===== src/rtl/proc_defs.sv =====
// Shared definitions for the 4-bit processor control path: opcodes, ALU
// encodings, writeback source codes and sequencer state encodings.
package proc_defs;

    localparam logic [3:0] OP_NOP  = 4'h0;
    localparam logic [3:0] OP_MOV  = 4'h1;
    localparam logic [3:0] OP_ADD  = 4'h2;
    localparam logic [3:0] OP_SUB  = 4'h3;
    localparam logic [3:0] OP_AND  = 4'h4;
    localparam logic [3:0] OP_OR   = 4'h5;
    localparam logic [3:0] OP_XOR  = 4'h6;
    localparam logic [3:0] OP_NOT  = 4'h7;
    localparam logic [3:0] OP_LDI  = 4'h8;
    localparam logic [3:0] OP_JMP  = 4'h9;
    localparam logic [3:0] OP_JZ   = 4'hA;
    localparam logic [3:0] OP_HALT = 4'hF;

    localparam logic [2:0] ALU_ADD    = 3'b000;
    localparam logic [2:0] ALU_SUB    = 3'b001;
    localparam logic [2:0] ALU_AND    = 3'b010;
    localparam logic [2:0] ALU_OR     = 3'b011;
    localparam logic [2:0] ALU_XOR    = 3'b100;
    localparam logic [2:0] ALU_NOT    = 3'b101;
    localparam logic [2:0] ALU_PASS_B = 3'b110;

    localparam logic SRC_ALU = 1'b0;
    localparam logic SRC_IMM = 1'b1;

    typedef enum logic [2:0] {
        S_FETCH  = 3'd0,
        S_DECODE = 3'd1,
        S_FETCH2 = 3'd2,
        S_OPND   = 3'd3,
        S_EXEC   = 3'd4,
        S_WB     = 3'd5,
        S_HALT   = 3'd6
    } state_t;

    // Instructions that carry a second byte (immediate or jump target).
    function automatic logic is_two_byte(input logic [3:0] opcode);
        return (opcode == OP_LDI) || (opcode == OP_JMP) || (opcode == OP_JZ);
    endfunction

endpackage


===== src/rtl/ctrl_decode.sv =====
// Combinational instruction decoder: opcode -> ALU/writeback controls and flow flags.
// With CTRL_ILLEGAL_TRAP_EN defined, undefined opcodes B-E decode as halt.
module ctrl_decode
    import proc_defs::*;
(
    input  logic [3:0] opcode,
    output logic [2:0] alu_op,
    output logic       src_sel,
    output logic       writes_reg,
    output logic       two_byte,
    output logic       is_jump,
    output logic       is_halt
);

    always_comb begin
        alu_op     = ALU_ADD;
        src_sel    = SRC_ALU;
        writes_reg = 1'b0;
        is_jump    = 1'b0;
        is_halt    = 1'b0;
        case (opcode)
            OP_MOV: begin alu_op = ALU_PASS_B; writes_reg = 1'b1; end
            OP_ADD: begin alu_op = ALU_ADD;    writes_reg = 1'b1; end
            OP_SUB: begin alu_op = ALU_SUB;    writes_reg = 1'b1; end
            OP_AND: begin alu_op = ALU_AND;    writes_reg = 1'b1; end
            OP_OR:  begin alu_op = ALU_OR;     writes_reg = 1'b1; end
            OP_XOR: begin alu_op = ALU_XOR;    writes_reg = 1'b1; end
            OP_NOT: begin alu_op = ALU_NOT;    writes_reg = 1'b1; end
            OP_LDI: begin src_sel = SRC_IMM;   writes_reg = 1'b1; end
            OP_JMP,
            OP_JZ:   is_jump = 1'b1;
            OP_HALT: is_halt = 1'b1;
`ifdef CTRL_ILLEGAL_TRAP_EN
            4'hB, 4'hC, 4'hD, 4'hE: is_halt = 1'b1;
`endif
            default: ;
        endcase
    end

    assign two_byte = is_two_byte(opcode);

endmodule


===== src/rtl/ctrl_sequencer.sv =====
// Instruction sequencer and control FSM for the 4-bit processor.
// Optional trap on undefined opcodes B-E is enabled by CTRL_ILLEGAL_TRAP_EN (see ctrl_decode).
module ctrl_sequencer
    import proc_defs::*;
#(
    parameter int ADDR_W = 8,
    parameter int DATA_W = 4
) (
    input  logic              clk,
    input  logic              reset,
    input  logic              run,
    input  logic [7:0]        instr,
    input  logic              zero_flag,
    output logic [ADDR_W-1:0] pc,
    output logic              instr_rd,
    output logic [1:0]        rx_sel,
    output logic [1:0]        ry_sel,
    output logic              load_en,
    output logic [2:0]        alu_op,
    output logic              src_sel,
    output logic [DATA_W-1:0] imm,
    output logic              halted
);

    state_t     state;
    state_t     next_state;
    logic [7:0] ir;
    logic [7:0] opnd;

    logic       writes_reg;
    logic       two_byte;
    logic       is_jump;
    logic       is_halt;
    logic       jump_taken;

    ctrl_decode u_decode (
        .opcode     (ir[7:4]),
        .alu_op     (alu_op),
        .src_sel    (src_sel),
        .writes_reg (writes_reg),
        .two_byte   (two_byte),
        .is_jump    (is_jump),
        .is_halt    (is_halt)
    );

    assign rx_sel = ir[3:2];
    assign ry_sel = ir[1:0];
    assign imm    = opnd[DATA_W-1:0];

    // JZ only redirects when the ALU reports zero; JMP always does.
    assign jump_taken = is_jump && ((ir[7:4] != OP_JZ) || zero_flag);

    always_ff @(posedge clk) begin
        if (reset) begin
            state <= S_FETCH;
            pc    <= '0;
            ir    <= '0;
            opnd  <= '0;
        end else begin
            state <= next_state;
            case (state)
                S_DECODE: begin
                    ir <= instr;
                    pc <= pc + ADDR_W'(1);
                end
                S_OPND: begin
                    opnd <= instr;
                    pc   <= pc + ADDR_W'(1);
                end
                S_EXEC: begin
                    if (jump_taken) begin
                        pc <= opnd[ADDR_W-1:0];
                    end
                end
                default: ;
            endcase
        end
    end

    // The DECODE branch looks at the raw ROM byte since ir is loaded on this same edge.
    always_comb begin
        next_state = state;
        instr_rd   = 1'b0;
        load_en    = 1'b0;
        halted     = 1'b0;
        case (state)
            S_FETCH: begin
                instr_rd = run;
                if (run) next_state = S_DECODE;
            end
            S_DECODE: begin
                next_state = is_two_byte(instr[7:4]) ? S_FETCH2 : S_EXEC;
            end
            S_FETCH2: begin
                instr_rd   = 1'b1;
                next_state = S_OPND;
            end
            S_OPND: begin
                next_state = S_EXEC;
            end
            S_EXEC: begin
                if (is_halt)         next_state = S_HALT;
                else if (writes_reg) next_state = S_WB;
                else                 next_state = S_FETCH;
            end
            S_WB: begin
                load_en    = 1'b1;
                next_state = S_FETCH;
            end
            S_HALT: begin
                halted = 1'b1;
            end
            default: next_state = S_FETCH;
        endcase
        if (reset) begin
            instr_rd = 1'b0;
            load_en  = 1'b0;
            halted   = 1'b0;
        end
    end

endmodule


===== config.mk =====
export PLATFORM = ihp-sg13g2
export DESIGN_NAME = ctrl_sequencer
export DESIGN_NICKNAME = d
export VERILOG_FILES = /design/src/rtl/proc_defs.sv /design/src/rtl/ctrl_decode.sv /design/src/rtl/ctrl_sequencer.sv
export SDC_FILE = /design/constraint.sdc
export NUM_CORES = 1
export LEC_CHECK = 0
export BUFFER_PORTS_ARGS = -buffer_cell sg13g2_buf_2
export CAP_MARGIN = 10
export CORE_MARGIN = 35
export CORE_UTILIZATION = 30
export DETAILED_ROUTE_END_ITERATION = 6
export PLACE_DENSITY = 0.51
export SLEW_MARGIN = 30
export SYNTH_ARGS = -nofsm -noshare
export SYNTH_HDL_FRONTEND = slang
export SYNTH_SLANG_ARGS = --single-unit

===== constraint.sdc =====
create_clock -name clk -period 0.95 [get_ports clk]
set_input_delay 0.0475 -clock clk [delete_from_list [all_inputs] [get_ports clk]]
set_output_delay 0.0475 -clock clk [all_outputs]
set_load 0.02 [all_outputs]

===== ihp-sg13g2_excerpts/config.mk =====
# Some lines of ihp-sg13g2/config.mk
# A value set with ?= is a default, which the design's own settings replace.
export DONT_USE_CELLS += \
sg13g2_lgcp_1 \
sg13g2_sighold \
sg13g2_slgcp_1 \
sg13g2_dfrbp_2
export MIN_ROUTING_LAYER    ?= Metal2
export MAX_ROUTING_LAYER    ?= Metal5

===== ihp-sg13g2_excerpts/tech.lef =====
# Some lines of ihp-sg13g2/lef/sg13g2_tech.lef
LAYER Metal1
  TYPE ROUTING ;
  DIRECTION HORIZONTAL ;
  PITCH 0.42 ;
  WIDTH 0.16 ;
END Metal1
LAYER Metal2
  TYPE ROUTING ;
  DIRECTION VERTICAL ;
  PITCH 0.48 ;
  WIDTH 0.20 ;
END Metal2
LAYER Metal3
  TYPE ROUTING ;
  DIRECTION HORIZONTAL ;
  PITCH 0.42 ;
  WIDTH 0.20 ;
END Metal3
LAYER Metal4
  TYPE ROUTING ;
  DIRECTION VERTICAL ;
  PITCH 0.48 ;
  WIDTH 0.20 ;
END Metal4
LAYER Metal5
  TYPE ROUTING ;
  DIRECTION HORIZONTAL ;
  PITCH 0.42 ;
  WIDTH 0.20 ;
END Metal5
# Some lines of ihp-sg13g2/lef/sg13g2_stdcell.lef
SITE CoreSite
  CLASS CORE ;
  SIZE 0.48 BY 3.78 ;
END CoreSite

===== ihp-sg13g2_excerpts/setRC.tcl =====
# Some lines of ihp-sg13g2/setRC.tcl
# Resistance in kohm and capacitance in pF, per um of wire. Final timing uses extracted values instead.
set_layer_rc -layer Metal2 -resistance 2.53519E-03 -capacitance 1.69121E-04
set_layer_rc -layer Metal3 -resistance 1.54329E-03 -capacitance 1.82832E-04
set_layer_rc -layer Metal4 -resistance 6.31424E-04 -capacitance 1.66454E-04
set_layer_rc -layer Metal5 -resistance 6.84051E-04 -capacitance 8.57431E-05
set_wire_rc -signal -resistance 2.07259E-03 -capacitance 1.73072E-04
set_wire_rc -clock -resistance 2.48603E-03 -capacitance 1.44812E-04

===== ihp-sg13g2_excerpts/cells.lib =====
/* Excerpt of the cell library that the flow read, with its values unchanged. Cells: for some kinds
   of gate, the type with the most total area after synthesis (run 1). It also covers part of the
   worst setup path after layout (run 1). Some of that path's arcs have their delay table, with only
   the index points near the path's slews and loads. Of an arc's conditions, only those that set its
   delay on the path are kept. The other tables are samples, cut to their first index points.
   Everything else is left out. */
/* ihp-sg13g2/lib/sg13g2_stdcell_typ_1p20V_25C.lib */
library (sg13g2_stdcell_typ_1p20V_25C) {
  delay_model : table_lookup;
  capacitive_load_unit (1,pf);
  leakage_power_unit : "1pW";
  time_unit : "1ns";
  voltage_unit : "1V";
  nom_temperature : 25;
  nom_voltage : 1.2;
  operating_conditions (sg13g2_stdcell_typ_1p20V_25C) {
    process : 1;
    temperature : 25;
    voltage : 1.2;
  }
  lu_table_template (TIMING_DELAY_7x7ds1) {
    variable_1 : input_net_transition;
    variable_2 : total_output_net_capacitance;
  }
  power_lut_template (passive_POWER_7x1ds1) {
    variable_1 : input_transition_time;
  }
  cell (sg13g2_a21oi_1) {
    area : 9.072;
    cell_leakage_power : 114.477;
    pin (Y) {
      direction : "output";
      function : "!((A1*A2)+B1)";
      timing () {
        related_pin : "A1";
        timing_sense : negative_unate;
        timing_type : combinational;
        cell_rise (TIMING_DELAY_7x7ds1) {
          index_1 ("0.0186, 0.0966");
          index_2 ("0.001, 0.0234, 0.039");
          values ( \
            "0.0469102, 0.178703, 0.268736", \
            "0.0726478, 0.211162, 0.301619" \
          );
        }
      }
    }
    pin (A1) {
      direction : "input";
      capacitance : 0.00301392;
    }
    pin (A2) {
      direction : "input";
      capacitance : 0.00304949;
    }
    pin (B1) {
      direction : "input";
      capacitance : 0.00287829;
    }
  }
  cell (sg13g2_a22oi_1) {
    area : 10.8486;
    pin (Y) {
      direction : "output";
      function : "!((A1*A2)+(B1*B2))";
      timing () {
        related_pin : "A1";
        timing_sense : negative_unate;
        timing_type : combinational;
        when : "(A2 * B1)";
        cell_fall (TIMING_DELAY_7x7ds1) {
          index_1 ("0.0186, 0.0966");
          index_2 ("0.001, 0.0234");
          values ( \
            "0.0444888, 0.13967", \
            "0.0760862, 0.181709" \
          );
        }
      }
    }
    pin (A1) {
      direction : "input";
      capacitance : 0.00310361;
    }
    pin (A2) {
      direction : "input";
      capacitance : 0.00309569;
    }
    pin (B1) {
      direction : "input";
      capacitance : 0.00303787;
    }
    pin (B2) {
      direction : "input";
      capacitance : 0.00301539;
    }
  }
  cell (sg13g2_and2_2) {
    area : 10.8864;
    pin (X) {
      direction : "output";
      function : "(A*B)";
      timing () {
        related_pin : "A";
        timing_sense : positive_unate;
        timing_type : combinational;
        cell_rise (TIMING_DELAY_7x7ds1) {
          index_1 ("0.174, 0.3294, 0.6408");
          index_2 ("0.001, 0.0468, 0.078");
          values ( \
            "0.144467, 0.225039, 0.269157", \
            "0.182449, 0.26686, 0.310517", \
            "0.23521, 0.328383, 0.37218" \
          );
        }
      }
    }
    pin (A) {
      direction : "input";
      capacitance : 0.00253864;
    }
    pin (B) {
      direction : "input";
      capacitance : 0.00255322;
    }
  }
  cell (sg13g2_buf_2) {
    area : 9.072;
    pin (X) {
      direction : "output";
      function : "A";
      timing () {
        related_pin : "A";
        timing_sense : positive_unate;
        timing_type : combinational;
        cell_rise (TIMING_DELAY_7x7ds1) {
          index_1 ("0.0186, 0.0966");
          index_2 ("0.001, 0.0468, 0.078");
          values ( \
            "0.0560683, 0.126202, 0.169967", \
            "0.0935084, 0.164723, 0.20844" \
          );
        }
      }
    }
    pin (A) {
      direction : "input";
      capacitance : 0.00261926;
    }
  }
  cell (sg13g2_dfrbpq_1) {
    area : 48.9888;
    cell_leakage_power : 510.516;
    pin (Q) {
      direction : "output";
      function : "IQ";
      timing () {
        related_pin : "CLK";
        timing_sense : non_unate;
        timing_type : rising_edge;
        cell_fall (TIMING_DELAY_7x7ds1) {
          index_1 ("0.0186, 0.0966");
          index_2 ("0.001, 0.0234");
          values ( \
            "0.154285, 0.209118", \
            "0.191894, 0.246853" \
          );
        }
      }
    }
    pin (CLK) {
      direction : "input";
      capacitance : 0.00276968;
      internal_power () {
        rise_power (passive_POWER_7x1ds1) {
          index_1 ("0.0186, 0.0966");
          values ( \
            "0.0110468, 0.0106605" \
          );
        }
      }
    }
    pin (D) {
      direction : "input";
      capacitance : 0.00141962;
    }
    pin (RESET_B) {
      direction : "input";
      capacitance : 0.00508666;
    }
    ff (IQ,IQN) {
      clear : "RESET_B'";
      clocked_on : "CLK";
      next_state : "D";
    }
  }
  cell (sg13g2_nand2_1) {
    area : 7.2576;
    cell_leakage_power : 81.2456;
    pin (Y) {
      direction : "output";
      function : "!(A*B)";
    }
    pin (A) {
      direction : "input";
      capacitance : 0.00288593;
    }
    pin (B) {
      direction : "input";
      capacitance : 0.00297812;
    }
  }
  cell (sg13g2_nand2b_1) {
    area : 9.072;
    pin (Y) {
      direction : "output";
      function : "!(!A_N*B)";
      timing () {
        related_pin : "A_N";
        timing_sense : positive_unate;
        timing_type : combinational;
        cell_fall (TIMING_DELAY_7x7ds1) {
          index_1 ("0.0186, 0.0966");
          index_2 ("0.001, 0.0234");
          values ( \
            "0.0626503, 0.158686", \
            "0.0948581, 0.191487" \
          );
        }
      }
    }
    pin (A_N) {
      direction : "input";
      capacitance : 0.00224218;
    }
    pin (B) {
      direction : "input";
      capacitance : 0.00302537;
    }
  }
  cell (sg13g2_nor4_2) {
    area : 21.7728;
    pin (Y) {
      direction : "output";
      function : "!(A+B+C+D)";
      timing () {
        related_pin : "D";
        timing_sense : negative_unate;
        timing_type : combinational;
        cell_rise (TIMING_DELAY_7x7ds1) {
          index_1 ("0.0186, 0.0966, 0.174");
          index_2 ("0.001, 0.0468, 0.078");
          values ( \
            "0.0622659, 0.339914, 0.524625", \
            "0.0865372, 0.365531, 0.550956", \
            "0.10441, 0.392836, 0.578081" \
          );
        }
      }
    }
    pin (A) {
      direction : "input";
      capacitance : 0.00575888;
    }
    pin (B) {
      direction : "input";
      capacitance : 0.00571716;
    }
    pin (C) {
      direction : "input";
      capacitance : 0.00567206;
    }
    pin (D) {
      direction : "input";
      capacitance : 0.00553397;
    }
  }
  cell (sg13g2_o21ai_1) {
    area : 9.072;
    cell_leakage_power : 126.64;
    pin (Y) {
      direction : "output";
      function : "!((A1+A2)*B1)";
    }
    pin (A1) {
      direction : "input";
      capacitance : 0.00337155;
    }
    pin (A2) {
      direction : "input";
      capacitance : 0.0033406;
    }
    pin (B1) {
      direction : "input";
      capacitance : 0.00320963;
    }
  }
}

# Word level (Yosys, flattened, before mapping)
# Cells that the tools add are included.
word_totals:
  reg_bits: 27
  out_inout_bits: 23
op_classes:
  add_sub_neg: 1
  n_eq_ne: 23
  n_mux: 18
  bitwise: 1
  n_reduce_logical: 11
ops:
  columns: ["operator", "count"]
  rows:
  - ["one-hot mux 3 bit (6 select lines)", 2]
  - ["== test 4 bit, second input constant", 7]
  - ["== test 4 x 3 -> 1 bit, second input constant", 4]
  - ["one-hot mux 8 bit (2 select lines)", 1]
  - ["two-way mux 3 bit", 4]
  - ["== test 3 bit, second input constant", 3]
  - ["two-way mux 1 bit", 9]
  - ["adder 8 x 1 -> 8 bit, second input constant", 1]
  - ["== test 4 x 2 -> 1 bit, second input constant", 2]
  - ["two-way mux 8 bit", 1]
  - ["OR reduction 8 bit", 1]
  - ["== test 3 x 2 -> 1 bit, second input constant", 2]
  - ["== test 4 x 1 -> 1 bit, second input constant", 1]
  - ["!= test 2 bit, second input constant", 2]
  - ["!= test 4 bit, second input constant", 1]
  - ["AND reduction 2 bit", 2]
  - ["OR reduction 2 bit", 2]
  - ["== test 3 x 1 -> 1 bit, second input constant", 1]
  - ["logical NOT 3 bit", 1]
  - ["logical OR 1 bit", 3]
  - ["one-hot mux 1 bit (2 select lines)", 1]
  - ["nonzero test 2 bit", 1]
  - ["logical AND 1 bit", 1]
  - ["inverter 1 bit", 1]

# Longest topological paths before layout
# Gate-level depths: netlist (run 1).
depth:
  ltp_word: 6
  depth_mapped: 7
  ltp_nobuf: 5

# By module
# Synthesis (run 1) repeated with hierarchy kept, for this count alone.
hier_totals:
  hier_cells: 178
  area_unflattened_um2: 2659.9
modules_own_cells:
  columns: ["mod", "instances", "cells_each", "area_each_um2", "seq_area_each_um2"]
  rows:
  - ["ctrl_sequencer", 1, 162, 2491.1, 1322.7]
  - ["ctrl_decode", 1, 16, 168.7, 0.0]

# Worst setup path before layout (run 1)
# Ideal clock, no wire load.
synth_timing:
  path_kind: "register to register"
  startpoint: "reg state[1]"
  endpoint: "reg pc[3]"
  t_arrival_ns: 0.855
  setup_slack_ns: -0.032
  stages_incl_launch_ff: 8
  path_buffers: 2
  synth_period_minus_slack_ns: 0.982
  path_cell_list: "dfrbpq_1 buf_8 nand2b_1 nor4_2 and2_1 buf_8 a22oi_1 a21oi_1"
synth_via:
  elab_chain_len: 4
  elab_cells_between_ends: 8
  cone_classes: "4 x eq/ne; 1 x mux; 3 x reduce/logical"
synth_lines:
  columns: ["element", "line", "text"]
  rows:
  - ["start, declared", "ctrl_sequencer.sv:25", "state_t state;"]
  - ["start signal, assigned", "ctrl_sequencer.sv:60", "state <= next_state;"]
  - ["== test 3 x 2 -> 1 bit / == test 3 x 1 -> 1 bit (equally long branches)", "ctrl_sequencer.sv:61", "case (state)"]
  - ["OR reduction 2 bit (no source line)", null, null]
  - ["nonzero test 2 bit (no source line)", null, null]
  - ["AND reduction 2 bit (no source line)", null, null]
  - ["end signal, assigned", "ctrl_sequencer.sv:64", "pc <= pc + ADDR_W'(1);"]
  - ["end signal, assigned", "ctrl_sequencer.sv:68", "pc <= pc + ADDR_W'(1);"]
  - ["end signal, assigned", "ctrl_sequencer.sv:72", "pc <= opnd[ADDR_W-1:0];"]
  - ["end, declared", "ctrl_sequencer.sv:14", "output logic [ADDR_W-1:0] pc,"]
# Parallel ways exist; a longest one is shown, timed or not.
# A chain may end at the register's enable or synchronous reset.

# Worst setup path after layout (run 1)
layout_timing:
  startpoint: "reg state[1]"
  endpoint: "reg pc[7]"
# Same word-level chain as after synthesis.

# Cells and area after synthesis (run 1), for the excerpt's cell types
synth_cells_by_type:
  columns: ["cell", "count", "total_area_um2"]
  rows:
  - ["dfrbpq_1", 27, 1322.7]
  - ["a21oi_1", 31, 281.2]
  - ["nand2_1", 31, 225.0]
  - ["o21ai_1", 13, 117.9]
  - ["a22oi_1", 5, 54.2]
  - ["nand2b_1", 5, 45.4]
  - ["nor4_2", 1, 21.8]
  - ["buf_2", 1, 9.1]
  - ["other types (17)", 65, 609.6]
  - ["total", 179, 2686.9]

# Slew, load and delay along the final worst setup path (run 1)
# With extracted wires. A load is pins plus wire; the timer also models wire resistance, so a delay can differ from the table's value at that load.
layout_path_start:
  path_kind: "register to register"
  launch_clk_at_ns: 0.1896
layout_path_arcs:
  columns: ["cell", "pins", "edge_in_out", "wire_delay_in_ns", "input_transition_ns", "fanout", "load_cap_pF", "cell_delay_ns"]
  rows:
  - ["dfrbpq_1", "CLK->Q", "rise->fall", 0.0000, 0.0462, 2, 0.0072, 0.1828]
  - ["nand2b_1", "A_N->Y", "fall->fall", 0.0000, 0.0313, 2, 0.0093, 0.1036]
  - ["nor4_2", "D->Y", "fall->rise", 0.0001, 0.0666, 4, 0.0189, 0.1860]
  - ["and2_2", "A->X", "rise->rise", 0.0003, 0.2120, 2, 0.0140, 0.1768]
  - ["buf_2", "A->X", "rise->rise", 0.0001, 0.0516, 2, 0.0104, 0.0863]
  - ["a22oi_1", "A1->Y", "rise->fall", 0.0000, 0.0333, 1, 0.0048, 0.0669]
  - ["a21oi_1", "A1->Y", "fall->rise", 0.0000, 0.0574, 1, 0.0036, 0.0753]
layout_path_end:
  t_arrival_ns: 1.0678
  t_required_ns: 1.0202
  setup_slack_ns: -0.0476

==> impl_results.md, run 1 <==
- Dominant cell type by area after synthesis: dfrbpq_1
- Layout cell share with drive strength beyond 1: 25.99%
- Final GP Congestion: just under 0.5
- Avg Vias per Cell: 5.181
- Min Hold Slack: ~0.023 ns
- Crit-path leading delay family: simple AND/OR/NAND/NOR gates
- Final setup viols: 10
- LEAKAGE: 315.0 nW
- DR DRC count: 0
- Flops & latches, synth: 27
- Max rail drop VDD: about 5000 uV
- Post-synth top cells: a21oi_1 (31), nand2_1 (31), dfrbpq_1 (27), buf_1 (14), o21ai_1 (13)
- Starting density of the core: 31.32%
- Path length in cells of the critical path: 6
- Average routed wire per standard cell: between 20 and 25 um
- Worst Hold Depth: 2
- Seq/Total Area, Yosys: approximately half
- Core area: 0.008578 sq mm
- Cell count after synthesis: ~180
- Avg Inst Size Synth: 15.01 sq um
- Iteration count of the initial detailed-routing pass: 4
- Sink Count: 27
- Max-cap violations: 0
- Warnings from Yosys: 1
- Hold Crit Class: in -> reg
- Reg clk slew, reported paths: 0.05 ns
- Filler cell count: 584
- Worst-path cell chain: nand2b_1 -> nor4_2 -> and2_2 -> buf_2 -> a22oi_1 -> a21oi_1
- HPWL Detailed: 5086 um
- Area share of the largest cell type after synthesis: 49.23%
- Fin. max-slew vios: 0
- Chip width: 164.6 um
- Final Critical Period: ~1 ns
- Fmax: 1002 MHz
- Status: finished with violations
- Max FO, Critical Path: 4
- Clock Tree Buf Depth: 2
- Root Driver: buf_4
- I/O pin count: 35
- Die height: 164.6 um
- Post-layout util: 42.68%
- All-Layer GR Usage: 3.182%
- Crit path capture type: register
- RSZ-0062 raised after global routing: true
- Most used DFF post-synth: dfrbpq_1
- Final worst-path setup slack: -0.04765 ns
- Drt total wl: 6324 um
- Via count: 1435
- Worst-Skew Late Latency: between 0.15 and 0.2 ns
- Synthesized area: 0.002687 sq mm
- Remaining antenna violation count after routing: 0
- Period utilization: 105.0%
- Wire length of the first global-routing pass: roughly 9600 um
- Initial antenna violation count: 0
- DRT iter0 DRCs: 105
- CP Launch Type: register
- Max-fanout violation count: 0
- Nets@finish: between 200 and 300
- Failing checks: setup timing
- CTS tree: done
- CP peak stage delay: approximately 0.19 ns
- TAP cells: 0
- # diodes: 0
- Hold Fails Final Rpt: 0
- Count of different cell masters after synthesis: 25
- CP required: 1.02 ns
- CP Class: reg -> reg
- PortBufs: 34
- H-tree levels: 2
- Top cells by area, synth: dfrbpq_1 (49%), a21oi_1 (10%), nand2_1 (8.4%)
- Grt total ovfl: 0
- Largest net degree at the start of global routing: 9
- Worst reg-to-reg path cell count: 6
- Syn-to-layout area delta: 36.26%
- Cell Rows: 24
- Num CTS Buffers: 5
- Crit path buf inv count: 1
- Cell Pwr Density: 630.6 mW/mm^2
- Least-Margin Pin Slew: approximately 0.21 ns
- Max_slew headroom: between 90% and 100%
- Vias in the first global route: ~1500
- Die footprint: approximately 0.027 sq mm
- CP max stage cell: nor4_2
- Post-route clock skew: 0.003870 ns
- Worst EP arrival: 1.07 ns
==> per-stage QoR <==
step,power (mW),cell area (sq um),setup WS (ns),std cells,TNS [ns]
finish,2.309,3661,-0.04765,277,-0.2900
global route,2.407,3661,-0.1283,277,-1.155
CTS,2.313,3560,-0.03319,277,-0.1687
detailed placement,1.855,3389,-0.04842,266,-0.2933
global placement,1.855,3389,-0.04832,266,-0.2265
floorplan,1.742,2876,-0.03151,205,-0.1662
==> routing by layer <==
layer | track usage (%) | wire (um)
Metal2 | 7.737 | 3532
Metal3 | 5.249 | 2743
Metal4 | 0 | 49
Metal5 | 0 | 0
==> worst register-to-register path: cells and delay by family, from the launching register on <==
family,cells,stage delay [ns]
AOI/OAI and AO/OA,2,0.15
DFF,1,0.18
buffers and inverters,1,0.09
and+or+nand+nor,3,0.47
==> cell type report <==
type,count,area (sq um),share of cell area [%]
clock buffer,5,72.58,1.982
clock inverter,1,5.443,0.1487
inverter,6,32.66,0.8920
multi-input combinational,128,1236,33.75
sequential,27,1328,36.27
tie,27,196.0,5.352
timing repair buffer,83,791.1,21.61
==> placed cells by master, fill, tap and decap left out, types with 2 or more instances in the layout <==
cell | netlist | final
buf_2 | 1 | 42
buf_1 | 14 | 33
nand2_1 | 31 | 30
a21oi_1 | 31 | 29
tiehi | 1 | 27
dfrbpq_1 | 27 | 24
o21ai_1 | 13 | 13
nor2_1 | 9 | 7
inv_1 | 6 | 7
buf_4 | 0 | 7
buf_8 | 2 | 6
nand2b_1 | 5 | 5
a22oi_1 | 5 | 5
nor3_2 | 0 | 4
nor3_1 | 8 | 4
and2_1 | 5 | 3
nor2b_1 | 4 | 3
dfrbpq_2 | 0 | 3
nor2_2 | 0 | 2
nor4_1 | 3 | 2
nor4_2 | 1 | 2
and2_2 | 0 | 2
xnor2_1 | 2 | 2
a21oi_2 | 0 | 2
and4_1 | 2 | 2
nand3_1 | 2 | 2
and3_1 | 2 | 2
a221oi_1 | 2 | 2
==> report_power, final <==
part           internal, mW  switching [mW]  total, mW
Clock                 0.198           0.241      0.440
Combinational         0.127           0.153      0.280
Sequential             1.58          0.0142       1.59
Total                  1.90           0.408       2.31
==> sequential cells by signal, indices dropped and copies added (netlist names) <==
name,flops
ir,8
opnd,8
pc,8
state,3
==> final timing paths <==
kind | start | end | slack, ns
worst max-delay path | state[1] | pc[7] | -0.05
worst min-delay path | reset | opnd[5] | 0.02
worst max register to register | state[1] | pc[7] | -0.05
worst min register to register | ir[2] | ir[2] | 0.31
==> timing repair <==
action	CTS	global route
setup buffers	5	1
setup endpoints to repair	21	30
gates cloned	0	0
gates resized for setup	16	12
hold buffers	0	0
pin swaps	9	6
==> cells by family after synthesis <==
group | count (synthesis) | synth area share [%]
AND/OR/NAND/NOR | 74 | 23.90
XOR/XNOR | 2 | 1.080
other | 1 | 0.2701
AO/OA/AOI/OAI | 52 | 18.43
flip-flops | 27 | 49.23
buffers and inverters | 23 | 7.090
(Power assumes the default switching activity.)
==> run 2, diff against run 1 <==
- CELL_PAD_IN_SITES_DETAIL_PLACEMENT: unset -> 0
- CELL_PAD_IN_SITES_GLOBAL_PLACEMENT: unset -> 1
- PLACE_DENSITY: 0.51 -> 0.63
- SLEW_MARGIN: 30 -> unset
==> run 2 against run 1 <==
The run still ends with setup timing unresolved. Die area is the same. Power is 1.2% higher. Setup slack improved by 0.0075 ns. Via count grew 1.7%.
==> impl_results.md, run 2 (synthesis gave the netlist of run 1 again) <==
- DR DRC count: 0 (unchanged)
- H-tree levels: 2 (unchanged)
- Final instance area: 0.003712 sq mm (+1.4%)
- Fin. max-slew vios: 0 (unchanged)
- Max FO, Critical Path: 7 (+3)
- Drt total wl: 6593 um (+4.3%)
- Max-fanout violation count: 0 (unchanged)
- Crit path capture type: register
- Layout cell share with drive strength beyond 1: 28.52% (+2.5 points)
- Sink Count: 27 (unchanged)
- Worst EP arrival: 1.06 ns (about the same)
- Grt total ovfl: 0 (unchanged)
- Worst-path cell chain: nand2b_2 -> nor4_2 -> buf_2 -> and2_2 -> buf_8 -> a22oi_1 -> a21oi_1
- Top Registers: ir: 8 flops, opnd: 8 flops, pc: 8 flops
- Nets@finish: 290 (unchanged)
- Hold Fails Final Rpt: 0 (unchanged)
- Via count: 1459 (+1.7%)
- Hold_buf cts: 0 (unchanged)
- Cell Rows: 24 (unchanged)
- # diodes: 0 (unchanged)
- Period utilization: 104.2% (-0.79 points)
- CP peak stage delay: 0.18 ns (about the same)
- Multi-input logic area: 0.001257 sq mm (+1.8%)
- Worst-Skew Late Latency: 0.20 ns (about the same)
- Max-cap violations: 0 (unchanged)
- Hold Crit Class: in -> reg
- Final setup viols: 8 (-2)
- Storage cell area: 0.001328 sq mm (unchanged)
- Crit path buf inv count: 2 (+1)
- Largest net degree at the start of global routing: 9 (unchanged)
- Syn-to-layout area delta: 38.15%
- Final GP Congestion: 0.4858 (-1.3%)
- Most frequent cells in the layout: buf_2 (44), nand2_1 (30), buf_1 (30)
- Die height: 164.6 um (unchanged)
- Cell Pwr Density: 629.4 mW/mm^2 (-0.19%)
- Clock Tree Buf Depth: 2 (unchanged)
- Crit path from: state[1]
- Commonest non-fill, non-tap cell in the layout: buf_2
- Worst r2r src: state[1]
- Max rail drop VDD: 4881 uV (-4.6%)
- Final worst-path setup slack: -0.04019 ns (+0.007464 ns)
- Post-place setup slack: -0.05922 ns (-0.01081 ns)
- Least-Margin Pin Slew: 0.1689 ns (-0.04315 ns)
- Remaining antenna violation count after routing: 0 (unchanged)
- Crit-path leading delay family: simple AND/OR/NAND/NOR gates
- Starting density of the core: 31.32% (unchanged)
- CP max stage cell: dfrbpq_1
- Avg Vias per Cell: 5.267 (+1.7%)
- Root Driver: buf_4
- CP Launch Type: register
- HPWL Detailed: 5237 um (+3.0%)
- Total Power: 2.337 mW (+1.2%)
- Die footprint: 0.02711 sq mm (unchanged)
- Num CTS Buffers: 5 (unchanged)
- Vias in the first global route: 1505 (-1.2%)
- CP Class: reg -> reg
- CP required: 1.02 ns (about the same)
- Beginning of the worst hold path: instr[0]
- Initial antenna violation count: 0 (unchanged)
- Failing checks: setup timing
- DRT iter0 DRCs: 85 (-19%)
- Iteration count of the initial detailed-routing pass: 4 (unchanged)
- Max_slew headroom: 93.27% (+1.7 points)
- TAP cells: 0 (unchanged)
- Post-route clock skew: 0.003342 ns (-0.0005284 ns)
- RSZ-0062 raised after global routing: true
- LEAKAGE: 316.0 nW (+0.32%)
- Status: finished with violations
- I/O pin count: 35 (unchanged)
- All-Layer GR Usage: 3.281% (+0.099 points)
- Chip width: 164.6 um (unchanged)
- Average routed wire per standard cell: 23.80 um (+4.3%)
- Core area: 0.008578 sq mm (unchanged)
- Wire length of the first global-routing pass: 9756 um (+2.0%)
- Reg clk slew, reported paths: 0.05 ns (about the same)
- Placed Area: 0.003373 sq mm (-0.48%)
- Final Critical Period: 0.9902 ns (-0.007464 ns)
- PortBufs: 34 (unchanged)
- Fmax: 1010 MHz (+0.75%)
- CTS tree: done
- Filler cell count: 564 (-3.4%)
run 2: layer usage:
metal | share of wire, % | vias up | track usage [%] | wire length, um
Metal3 | 45 | 18 | 5.589 | 2939
Metal4 | 0.96 | 0 | 0 | 63
Metal2 | 54 | 634 | 7.754 | 3590
Metal5 | 0 | - | 0 | 0
Metal1 | - | 807 | - | -
run 2: worst min-delay path: stages:
cell and delay, ns:
buf_2 0.06, nand2_1 0.03, a21oi_1 0.05
run 2: final timing paths:
kind | end | slack [ns] | cells after the start
setup reg to reg | pc[0] | -0.04 | 7
setup / recovery | pc[0] | -0.04 | 7
hold / removal | opnd[0] | 0.02 | 3
hold reg to reg | ir[2] | 0.31 | 2
run 2: per-stage QoR:
stage	hold WS [ns]	TNS (ns)	utilization, %	cells
after floorplan	0.1533	-0.1662	-	205
after global placement	0.2291	-0.5488	39.32	263
after detailed placement	0.2289	-0.6596	39.32	263
after CTS	0.01130	-0.5614	41.12	274
after global routing	0.01594	-2.066	43.27	277
final	0.01911	-0.1997	43.27	277
run 2: timing repair:
item                       4_1_cts  5_1_grt
setup buffers                    5        3
setup endpoints to repair       27       34
resized for setup               11       24
hold endpoints to repair         0        0
pin swaps                        6        9
run 2: cell type report:
cell class,instances,share of cell area [%]
sequential,27,35.78
multi-input combinational,128,33.87
timing repair buffer,83,22.09
tie,27,5.279
clock buffer,5,1.955
inverter,6,0.8798
clock inverter,1,0.1466
run 2: power breakdown:
group          internal [mW]  total, mW  switching, mW
Sequential              1.57       1.59         0.0128
Combinational          0.137      0.300          0.163
Clock                  0.198      0.449          0.250
